--- src/rtl/rolling_scanner.sv ---
// Upstream stage of the rolling 7-segment display. It holds a message of 5-bit codes,
// scrolls it across DIGITS positions and time-multiplexes the digits with an active-low anode.
module rolling_scanner #(
    parameter int DIGITS    = 8,
    parameter int MSG_LEN   = 16,
    parameter int SCAN_DIV  = 100000,
    parameter int SHIFT_DIV = 50000000
) (
    input  logic                         clk,
    input  logic                         rst,
    input  logic                         run,
    input  logic                         wr_en,
    input  logic [$clog2(MSG_LEN)-1:0]   wr_addr,
    input  logic [4:0]                   wr_code,
    input  logic [$clog2(MSG_LEN):0]     len,
    output logic [4:0]                   code,
    output logic [DIGITS-1:0]            an,
    output logic [$clog2(MSG_LEN)-1:0]   offset,
    output logic                         wrap
);

    localparam int AW  = $clog2(MSG_LEN);
    localparam int LW  = AW + 1;
    localparam int DW  = $clog2(DIGITS);
    localparam int SCW = $clog2(SCAN_DIV);
    localparam int SHW = $clog2(SHIFT_DIV);
    localparam int SW  = $clog2(MSG_LEN + DIGITS) + 1;

    logic [SCW-1:0]    scan_cnt_q, scan_cnt_d;
    logic [SHW-1:0]    shift_cnt_q, shift_cnt_d;
    logic [DW-1:0]     digit_q, digit_d;
    logic [AW-1:0]     offset_q, offset_d;
    logic              wrap_q, wrap_d;
    logic [4:0]        code_q, code_d;
    logic [DIGITS-1:0] an_q, an_d;
    logic [4:0]        msg_q [MSG_LEN];

    logic              blank;
    logic              scan_tc;
    logic              shift_tc;
    logic [LW-1:0]     eff_len;
    logic [LW-1:0]     div_len;
    logic [SW-1:0]     pos_sum;
    logic [AW-1:0]     rd_idx;

    // NOTE: every always_comb output gets a default first so no path can infer a latch.
    always_comb begin
        blank    = (len == '0);
        eff_len  = (len > LW'(MSG_LEN)) ? LW'(MSG_LEN) : len;
        div_len  = blank ? LW'(1) : eff_len;
        scan_tc  = (scan_cnt_q == SCW'(SCAN_DIV - 1));
        shift_tc = (shift_cnt_q == SHW'(SHIFT_DIV - 1));

        scan_cnt_d = scan_tc ? '0 : scan_cnt_q + 1'b1;
        digit_d    = digit_q;
        if (scan_tc) begin
            digit_d = (digit_q == DW'(DIGITS - 1)) ? '0 : digit_q + 1'b1;
        end

        shift_cnt_d = shift_cnt_q;
        if (run) begin
            shift_cnt_d = shift_tc ? '0 : shift_cnt_q + 1'b1;
        end

        // An out-of-range offset after a length change is snapped back silently and
        // overrides any scroll step landing on the same edge.
        offset_d = offset_q;
        wrap_d   = 1'b0;
        if (blank || (LW'(offset_q) >= eff_len)) begin
            offset_d = '0;
        end else if (run && shift_tc) begin
            if (LW'(offset_q) + 1'b1 >= eff_len) begin
                offset_d = '0;
                wrap_d   = 1'b1;
            end else begin
                offset_d = offset_q + 1'b1;
            end
        end

        // The leftmost digit (highest index) shows msg[offset]; the exact modulo lets
        // short messages repeat across the display.
        pos_sum = SW'(offset_q) + SW'(DIGITS - 1) - SW'(digit_q);
        rd_idx  = AW'(pos_sum % SW'(div_len));
        code_d  = blank ? 5'd0 : msg_q[rd_idx];
        an_d    = ~(DIGITS'(1) << digit_q);
    end

    // NOTE: sequential state uses non-blocking assignments so every register samples pre-edge values.
    always_ff @(posedge clk) begin
        if (rst) begin
            scan_cnt_q  <= '0;
            shift_cnt_q <= '0;
            digit_q     <= '0;
            offset_q    <= '0;
            wrap_q      <= 1'b0;
            code_q      <= 5'd0;
            an_q        <= ~DIGITS'(1);
            // NOTE: the message store is cleared by reset, so it is built from flops rather than RAM.
            for (int i = 0; i < MSG_LEN; i++) begin
                msg_q[i] <= 5'd0;
            end
        end else begin
            scan_cnt_q  <= scan_cnt_d;
            shift_cnt_q <= shift_cnt_d;
            digit_q     <= digit_d;
            offset_q    <= offset_d;
            wrap_q      <= wrap_d;
            code_q      <= code_d;
            an_q        <= an_d;
            if (wr_en) begin
                msg_q[wr_addr] <= wr_code;
            end
        end
    end

    assign code   = code_q;
    assign an     = an_q;
    assign offset = offset_q;
    assign wrap   = wrap_q;

endmodule

--- config.mk ---
export PLATFORM = ihp-sg13g2
export DESIGN_NAME = rolling_scanner
export DESIGN_NICKNAME = d
export VERILOG_FILES = /design/src/rtl/rolling_scanner.sv
export SDC_FILE = /design/constraint.sdc
export NUM_CORES = 1
export LEC_CHECK = 0
export BUFFER_PORTS_ARGS = -buffer_cell sg13g2_buf_2
export CAP_MARGIN = 20
export CORE_MARGIN = 20
export CORE_UTILIZATION = 35
export CTS_BUF_LIST = sg13g2_buf_8
export DETAILED_ROUTE_END_ITERATION = 8
export PLACE_DENSITY_LB_ADDON = 0.05
export SLEW_MARGIN = 30
export SYNTH_ARGS = -nofsm -noshare
export SYNTH_HDL_FRONTEND = slang
export SYNTH_SLANG_ARGS = --single-unit
--- constraint.sdc ---
create_clock -name clk -period 3.9 [get_ports clk]
set_clock_uncertainty 0.1 [all_clocks]
set_input_delay 0.585 -clock clk [delete_from_list [all_inputs] [get_ports clk]]
set_output_delay 0.585 -clock clk [all_outputs]
set_load 0.02 [all_outputs]
==> metrics, run 1 <==
Fin Setup TNS=0 ns; crit share post-route=0.9224; area share of the largest cell type after synthesis=0.4696; routed wire length=28610 um; CTS buffer count=49; synth warn=1; final hold vios=0; vias in the first global route=7130; router iterations before antenna repair=4; port bufs=35; Area Growth Syn to Fin=18.01%; clock sinks=144; post-DR vias/cell=5.734; setup violators final=0; Max clock buf depth=3; commonest cells in the netlist=nand2_1 (184), dfrbpq_1 (144), nor2_1 (95), o21ai_1 (86), buf_1 (63); Multi-input gate area=7200 um2; mapped cell area=15020 um2; DP HPWL=21930 um; most frequent cell after synthesis=nand2_1; max-cap violations=0; hold slack=0.1907 ns; share of cells above drive strength 1=0.08459; Setup crit end kind=flop; Worst-Skew Late Latency=0.30 ns; pin count of the biggest net entering global routing=17; status=complete, but fails checks; DRT antenna net count=0; DRT iter0 DRCs=275; tap cells=0; Mapped Cells=934; area of the die=61090 um2; Synth area leaders=dfrbpq_1 (47%), nand2_1 (8.9%), o21ai_1 (5.2%), mux4_1 (4.8%), nor2_1 (4.6%); grt ovf=0; Worst-Margin Slew=0.5709 ns; Critical Path RT=3.98 ns; failing checks=fanout limit; Lkg Pwr=1.593 uW; core area=42230 um2; syn avg cell area=16.08 um2; pre-CTS setup slack=0.1122 ns; ys flop type=dfrbpq_1; CTS Root Cell=buf_8; r2r setup slk=0.30 ns; Die H=247.2 um; Die W=247.2 um; Reg clk slew, reported paths=0.03 ns; Max Fclk=278.0 MHz; library cells used by synthesis=35; total power draw=3605 uW; min Tclk post-route=3.597 ns; final setup margin=0.3027 ns; top-level I/O count=36; Initial Util=0.3557; cell area after layout=17730 um2; slew margin rel.=0.7723; fillers=2670; power density over the cells=203.4 nW/um2; DR WL/cell=23.96 um; Worst Path Max Fanout=7; Worst Path Arrival=3.68 ns; DR vias=6846; row cnt=54; Post-DP Area=16370 um2; sequential area share after synthesis=0.4696; DRC=0; nets@finish=1198; routed wl Metal3=12900 um; wire length on Metal4=523 um; CTS tree=done; Top Metal Used=Metal4; first-pass GRT wire length=45340 um; register area=7054 um2; crit path kind=reg2reg; initial antenna violation count=0; H-Tree Depth=5; Routability Congestion=0.4681; n_diodes=0; Seq cells post-synth=144; Worst Hold Class=reg2reg; max-slew violations=0; GR Util All Layers=0.06339; Max VDD drop=8.177 mV; hold path depth=2; worst r2r path cells=20; Synth area leader=dfrbpq_1; WL Metal2=15190 um; max-fanout violation count=1; critical path startpoint category=flop
==> sequential cells by signal (all words and copies together), names as in the netlist <==
| register | count |
|---|---|
| scan_cnt_q | 17 |
| shift_cnt_q | 26 |
| msg_q | 80 |
| digit_q | 3 |
| code | 5 |
| an | 8 |
| wrap | 1 |
| offset | 4 |
==> final timing paths <==
check | start | to
worst max-delay path | offset[1] | code[0]
worst min-delay path | msg_q[4][1] | msg_q[4][1]
worst max register to register | offset[1] | code[0]
worst min register to register | msg_q[4][1] | msg_q[4][1]
==> placed cells by master (no fill, tap or decap), drive strengths merged <==
cell type,instances
xnor2,37
tiehi,144
or2,5
nand3,41
mux2,26
nand3b,11
a22oi,2
nor2,95
mux4,19
xor2,21
nor3,16
and3,5
nand2b,12
nand2,184
dfrbpq,144
nor2b,29
or3,3
and2,17
and4,2
nand4,11
a21o,8
a21oi,29
a221oi,16
o21ai,86
or4,3
buf,179
inv,35
nor4,14
==> routing by layer <==
metal,track usage,vias up
Metal1,-,3662
Metal4,0,0
Metal3,0.1046,99
Metal2,0.1542,3085
Metal5,0,-
==> stage by stage <==
step / std cells / util
6_report: 1194 / 0.4198
4_1_cts: 1182 / 0.4171
3_3_place_gp: 1117 / 0.3876
2_1_floorplan: 1077 / -
3_5_place_dp: 1117 / 0.3876
5_1_grt: 1194 / 0.4198
==> cell families (layout without fill, tap and decap cells) <==
group	count (synthesis)	after routing	share of synthesized area
simple gates	448	448	0.2487
compound gates	141	141	0.09348
other cells	1	144	0.0004832
xor+xnor	58	58	0.05605
flops	144	144	0.4696
buf+inv	97	214	0.05206
mux	45	45	0.07960
==> final cells by class <==
type,instances,area share
Inverter,19,0.005834
Sequential cell,144,0.3980
Tie cell,144,0.05896
Timing Repair Buffer,130,0.06100
Multi-Input combinational cell,692,0.4061
Clock buffer,49,0.06520
Clock inverter,16,0.004913
==> report_power, final <==
group	internal, uW	total [uW]	switching, uW
combinational	69.7	168	98.7
clock	931	1420	489
sequential	2010	2020	5.87
total	3010	3600	593
==> critical path, cell delays in order, from the launching register on <==
cell	delay, ns
dfrbpq_1	0.28
nor2b_1	0.18
a221oi_1	0.06
buf_2	0.13
o21ai_1	0.19
nand4_1	0.21
and2_1	0.14
a221oi_1	0.21
buf_1	0.18
a221oi_1	0.14
a21o_1	0.18
a22oi_1	0.12
nand3_1	0.18
a221oi_1	0.23
buf_1	0.16
or4_1	0.10
nand4_1	0.14
nor4_2	0.19
nor2b_2	0.20
and2_1	0.12
a21o_1	0.06
==> timing repair <==
item	CTS	global route
hold buffers	0	0
setup buffers	0	12
setup endpoints to repair	0	5
gates resized for setup	0	2
(Power assumes the default switching activity.)
==> run 2: changes to the inputs <==
GPL_TIMING_DRIVEN = 0   (was default)
==> run 2 against run 1 <==
The flow still finishes with violations (fanout limit). Die area stayed put. Power is 0.81% higher. Count of clock-buffer cells in the layout stayed put. Sequential cell count stayed put. Via count is 3.2% higher. Core utilization is 1.5 points higher. Maximum frequency is 2.2% lower. Global-route usage is 0.68 points higher. Clock power hardly changed. Worst hold slack hardly changed. Routed wire length is 12% higher. Highest routed layer unchanged.
==> metrics, run 2 (synthesis gave the netlist of run 1 again) <==
max-fanout violation count=1 (unchanged); DR WL/cell=25.52 um (+6.5%); crit share post-route=0.9427 (+0.02035); row cnt=54 (unchanged); Non-Filler Instances=1250 (+4.7%); first-pass GRT wire length=49080 um (+8.2%); Die H=247.2 um (unchanged); r2r setup slk=0.22 ns (-0.08 ns); Post-DP Area=16660 um2 (+1.8%); FF-to-FF End=code[0]; critical path startpoint category=flop; Max VDD drop=4.408 mV (-46%); grt ovf=0 (unchanged); CTS tree=done; setup violators final=0 (unchanged); sw frac=0.1688 (+0.004297); n_diodes=0 (unchanged); Biggest register=msg_q; Worst-Skew Late Latency=0.30 ns (about the same); max-cap violations=0 (unchanged); initial antenna violation count=0 (unchanged); leading cell type in the layout, fill and taps excluded=nand2_1; core area=42230 um2 (unchanged); Sw Pwr=613.6 uW (+3.4%); H-Tree Depth=5 (unchanged); port bufs=25 (-29%); GR Util All Layers=0.07020 (+0.006803); Internal Power=3019 uW (+0.30%); WL Metal2=17530 um (+15%); worst r2r src=offset[2]; Worst Path Max Fanout=8 (+1); Routability Congestion=0.4709 (+0.60%); post-DR vias/cell=5.651 (-1.4%); hold slack=0.1904 ns (-0.0002370 ns); Worst Hold Class=reg2reg; max-slew violations=0 (unchanged); CTS Root Cell=buf_8; crit path max-delay cell type=dfrbpq_1; Max Fclk=272.0 MHz (-2.2%); Reg clk slew, reported paths=0.03 ns (about the same); DRT iter0 DRCs=343 (+25%); Max clock buf depth=3 (unchanged); Lkg Pwr=1.560 uW (-2.0%); pre-CTS setup slack=-0.9279 ns (-1.040 ns); Clk pwr share=0.394 (about the same); routed wl Metal3=13580 um (+5.3%); top flop regs=msg_q x80, shift_cnt_q x26, scan_cnt_q x17; area of the die=61090 um2 (unchanged); worst r2r path cells=28 (+40%); Setup crit end kind=flop; share of cells above drive strength 1=0.1008 (+0.01621); power density over the cells=198.2 nW/um2 (-2.6%); placed cell count=1153 (+3.2%); final hold vios=0 (unchanged); Logic pwr share=0.051 (+0.004); CTS buffer count=49 (unchanged); total power draw=3634 uW (+0.81%); pin count of the biggest net entering global routing=17 (unchanged); slowest stage delay, CP=0.19 ns (-0.09 ns); clock sinks=144 (unchanged); status=complete, but fails checks; router iterations before antenna repair=4 (unchanged); crit path kind=reg2reg; routed wire length=31900 um (+12%); hold_buf cts=0 (unchanged); Area Growth Syn to Fin=22.09%; Worst Hold Path EP=scan_cnt_q[0]; hold path depth=1 (-1); most frequent cells in the layout=nand2_1 (183), tiehi (144), dfrbpq_1 (142); register area=7058 um2 (about the same); fillers=2657 (-0.49%); min Tclk post-route=3.677 ns (+0.07936 ns); Die W=247.2 um (unchanged); Critical Path RT=3.98 ns (about the same); failing checks=fanout limit; slew margin rel.=0.8035 (+0.03125); vias in the first global route=7148 (+0.25%); DRC=0 (unchanged); HP Start=scan_cnt_q[0]; nets@finish=1254 (+4.7%); cell area after layout=18340 um2 (+3.5%); Initial Util=0.3557 (unchanged); top-level I/O count=36 (unchanged); Worst-Margin Slew=0.4926 ns (-0.07835 ns); wire length on Metal4=799 um (+53%); final setup margin=0.2233 ns (-0.07936 ns); Worst Path Arrival=3.76 ns (+0.08 ns); Multi-input gate area=7234 um2 (+0.48%); DRT antenna net count=0 (unchanged); tap cells=0 (unchanged); DR vias=7064 (+3.2%); max reg flops=80 (unchanged); DP HPWL=24180 um (+10%); share of power burned in registers=0.555 (-0.004)
## run 2: cell count changes in the layout (fill, tap and decap cells not counted), moves of 2 or more
cell	previous run	this run
buf_1	86	126
buf_2	40	37
buf_4	0	15
buf_8	53	57
dfrbpq_1	144	142
dfrbpq_2	0	2
nand2b_1	12	10
nand2b_2	0	2
## run 2: how the worst max path moves through the flow
stage               startpoint  slack, ns  depth (start not counted)       to
CTS                     len[4]       0.03                         29  code[4]
detailed placement      len[4]      -0.93                         25  code[0]
global route         offset[2]      -0.05                         29  code[4]
finish               offset[2]       0.22                         28  code[0]
floorplan               len[3]       0.44                         21  code[0]
global placement        len[1]      -0.28                         22  code[4]
## run 2: cell type report
type,count,area share
clock buffer,49,0.06302
multi-input combinational,692,0.3944
clock inverter,16,0.004749
inverter,19,0.005639
buffer,76,0.03749
timing repair buffer,110,0.05283
tie,144,0.05698
sequential,144,0.3848
## run 2: layer usage
metal   global-route usage  share of wire  vias to the layer above
Metal1                   -              -                     3773
Metal2              0.1820           0.55                     3176
Metal4           0.0002852          0.025                        0
Metal5                   0              0                        -
Metal3              0.1067           0.43                      115
## run 2: through the flow
| step | utilization | setup TNS [ns] |
|---|---|---|
| floorplan | - | 0 |
| CTS | 0.4266 | 0 |
| global route | 0.4343 | -0.1587 |
| finish | 0.4343 | 0 |
| global placement | 0.3857 | -1.188 |
| detailed placement | 0.3944 | -4.466 |
## run 2: power groups by stage
stage | Combinational [uW] | Sequential [uW] | Clock, uW
after floorplan | 124 | 2030 | 0
after global placement | 165 | 2030 | 0
after detailed placement | 177 | 2030 | 0
after CTS | 179 | 2010 | 1450
after global routing | 207 | 2020 | 1530
final | 187 | 2020 | 1430
## run 2: worst max-delay path, delay by kind of cell, from the launching register on
family	cells	cell delay (ns)
flip-flops	1	0.19
multiplexers	2	0.30
AND/OR/NAND/NOR	5	0.54
buffers and inverters	12	1.25
AO/OA/AOI/OAI	9	1.17
## run 2: repair_timing
action,CTS,global route
setup endpoints to repair,5,5
gates resized for setup,15,26
pin swaps,5,19
hold endpoints to repair,0,0
setup buffers,7,27
==> run 3: changes to the inputs <==
CORE_UTILIZATION = 50   (was 35)
CTS_BUF_LIST = sg13g2_buf_4 sg13g2_buf_8   (was sg13g2_buf_8)
==> run 3 against run 2 <==
The run still ends with fanout limit unresolved. Worst hold slack barely moved. Cell count down 0.64%. Setup slack worse by 0.050 ns. Core utilization rose by 19 points. Routed wire length fell by 8.4%. Maximum frequency decreased by 1.3%. Global-route usage is 1.6 points higher. Count of clock-buffer cells in the layout did not move. Sequential cell count unchanged. Design area is 0.43% lower. Combinational power shrank 3%. Critical path type is now in2reg. Largest power group unchanged.
==> metrics, run 3 (synthesis gave the netlist of run 1 again) <==
status=complete, but fails checks; Worst Path Arrival=3.80 ns (+0.04 ns); port bufs=25 (unchanged); DR WL/cell=23.52 um (-7.9%); grt ovf=0 (unchanged); max-fanout violation count=1 (unchanged); H-Tree Depth=5 (unchanged); clock sinks=144 (unchanged); final hold vios=0 (unchanged); CTS Root Cell=buf_8; Area Growth Syn to Fin=21.57%; first-pass GRT wire length=45400 um (-7.5%); Top cell by count, worst path=buf_4; WP buf/inv=11 (-1); Setup crit end kind=flop; worst r2r path cells=27 (-3.6%); DRT antenna net count=0 (unchanged); Max clock buf depth=3 (unchanged); max reg flops=80 (unchanged); power density over the cells=197.7 nW/um2 (-0.22%); top flop regs=msg_q x80, shift_cnt_q x26, scan_cnt_q x17; setup violators final=0 (unchanged); DP HPWL=22340 um (-7.6%); failing checks=fanout limit; Internal Power=3017 uW (about the same); tap cells=0 (unchanged); Worst-Margin Slew=0.4322 ns (-0.06036 ns); GR Util All Layers=0.08659 (+0.01639); Initial Util=0.5110 (+0.1553); Biggest register=msg_q; area of the die=45510 um2 (-26%); Max VDD drop=3.605 mV (-18%); CTS buffer count=49 (unchanged); crit path max-delay cell type=nand4_1; min Tclk post-route=3.727 ns (+0.04989 ns); wire length on Metal4=834 um (+4.4%); crit share post-route=0.9555 (+0.01279); initial antenna violation count=0 (unchanged); DRC=0 (unchanged); slew margin rel.=0.8276 (+0.02407); Logic pwr share=0.050 (about the same); WL Metal2=15970 um (-8.9%); Sw Pwr=593.1 uW (-3.3%); hold path depth=2 (+1); top-level I/O count=36 (unchanged); core area=29390 um2 (-30%); max-cap violations=0 (unchanged); share of cells above drive strength 1=0.09742 (-0.003376); n_diodes=0 (unchanged); Core Util, Final=0.6213 (+0.1870); cell area after layout=18260 um2 (-0.43%); DR vias=7083 (+0.27%); DRT iter0 DRCs=387 (+13%); fillers=1581 (-40%); Multi-input gate area=7229 um2 (about the same); Critical Path RT=3.98 ns (about the same); Worst Path Max Fanout=8 (unchanged); Reg clk slew, reported paths=0.03 ns (about the same); row cnt=45 (-17%); register area=7054 um2 (about the same); CP top delay family=buffers and inverters; Max Fclk=268.3 MHz (-1.3%); post-DR vias/cell=5.703 (+0.91%); CTS tree=done; CP Depth=27 (-3.6%); vias in the first global route=7021 (-1.8%); Post-DP Area=16660 um2 (unchanged); leading cell type in the layout, fill and taps excluded=nand2_1; Routability Congestion=0.4675 (-0.72%); Lkg Pwr=0.7801 uW (-50%); Worst Hold Class=reg2reg; Fin Setup TNS=0 ns (unchanged); Die W=213.3 um (-14%); Die H=213.3 um (-14%); sw frac=0.1643 (-0.004577); crit path kind=in2reg; Clk pwr share=0.392 (-0.002); nets@finish=1246 (-0.64%); pin count of the biggest net entering global routing=17 (unchanged); slowest stage delay, CP=0.22 ns (+0.03 ns); routed wl Metal3=12400 um (-8.7%); max-slew violations=0 (unchanged); routed wire length=29210 um (-8.4%); Worst-Skew Late Latency=0.31 ns (about the same); share of power burned in registers=0.558 (+0.003); critical path startpoint category=input pin; router iterations before antenna repair=5 (+1); most frequent cells in the layout=nand2_1 (184), dfrbpq_1 (144), tiehi (144)
-- run 3: timing repair --
item | in CTS | in global routing
pin swaps | 4 | 17
setup buffers | 3 | 22
resized for setup | 9 | 30
setup endpoints to repair | 5 | 5
hold buffers | 0 | 0
-- run 3: worst min-delay path, delay by kind of cell (launching register included) --
kind	cells	cell delay, ns
flops	1	0.17
compound gates	1	0.05
simple gates	1	0.04
-- run 3: power by group through the flow --
stage                     combinational, uW  sequential, uW  clock, uW
after floorplan                         124            2030          0
after global placement                  160            2030          0
after detailed placement                170            2030          0
after CTS                               172            2020       1430
after global routing                    199            2020       1500
final                                   181            2020       1410
-- run 3: area by class of cell --
type,instances,share of cell area
buffer,77,0.03815
tie,144,0.05723
timing repair buffer,101,0.04868
clock inverter,16,0.004769
clock buffer,49,0.06329
sequential,144,0.3863
multi-input combinational,692,0.3958
inverter,19,0.005763
-- run 3: per-layer routing --
| metal | part of all wire | global-route usage | vias to the layer above |
|---|---|---|---|
| Metal5 | 0.00034 | 0 | - |
| Metal4 | 0.029 | 0.0005889 | 4 |
| Metal3 | 0.42 | 0.1318 | 159 |
| Metal2 | 0.55 | 0.2245 | 3154 |
| Metal1 | - | - | 3766 |
-- run 3: worst paths after layout --
kind | to | from | slack, ns
worst max-delay path | code[3] | len[1] | 0.17
worst min-delay path | msg_q[12][0] | msg_q[12][0] | 0.19
worst max register to register | code[3] | offset[2] | 0.20
worst min register to register | msg_q[12][0] | msg_q[12][0] | 0.19
-- run 3: through the flow --
stage / std cells / setup WS [ns] / power (uW) / hold slack [ns]
2_1_floorplan: 1077 / 0.4447 / 2154 / 0.1704
6_report: 1242 / 0.1735 / 3611 / 0.1907
5_1_grt: 1242 / -0.01997 / 3718 / 0.2081
3_3_place_gp: 1102 / -0.1266 / 2192 / 0.1825
4_1_cts: 1221 / 0.02076 / 3616 / 0.1936
3_5_place_dp: 1153 / -0.8021 / 2202 / 0.1849
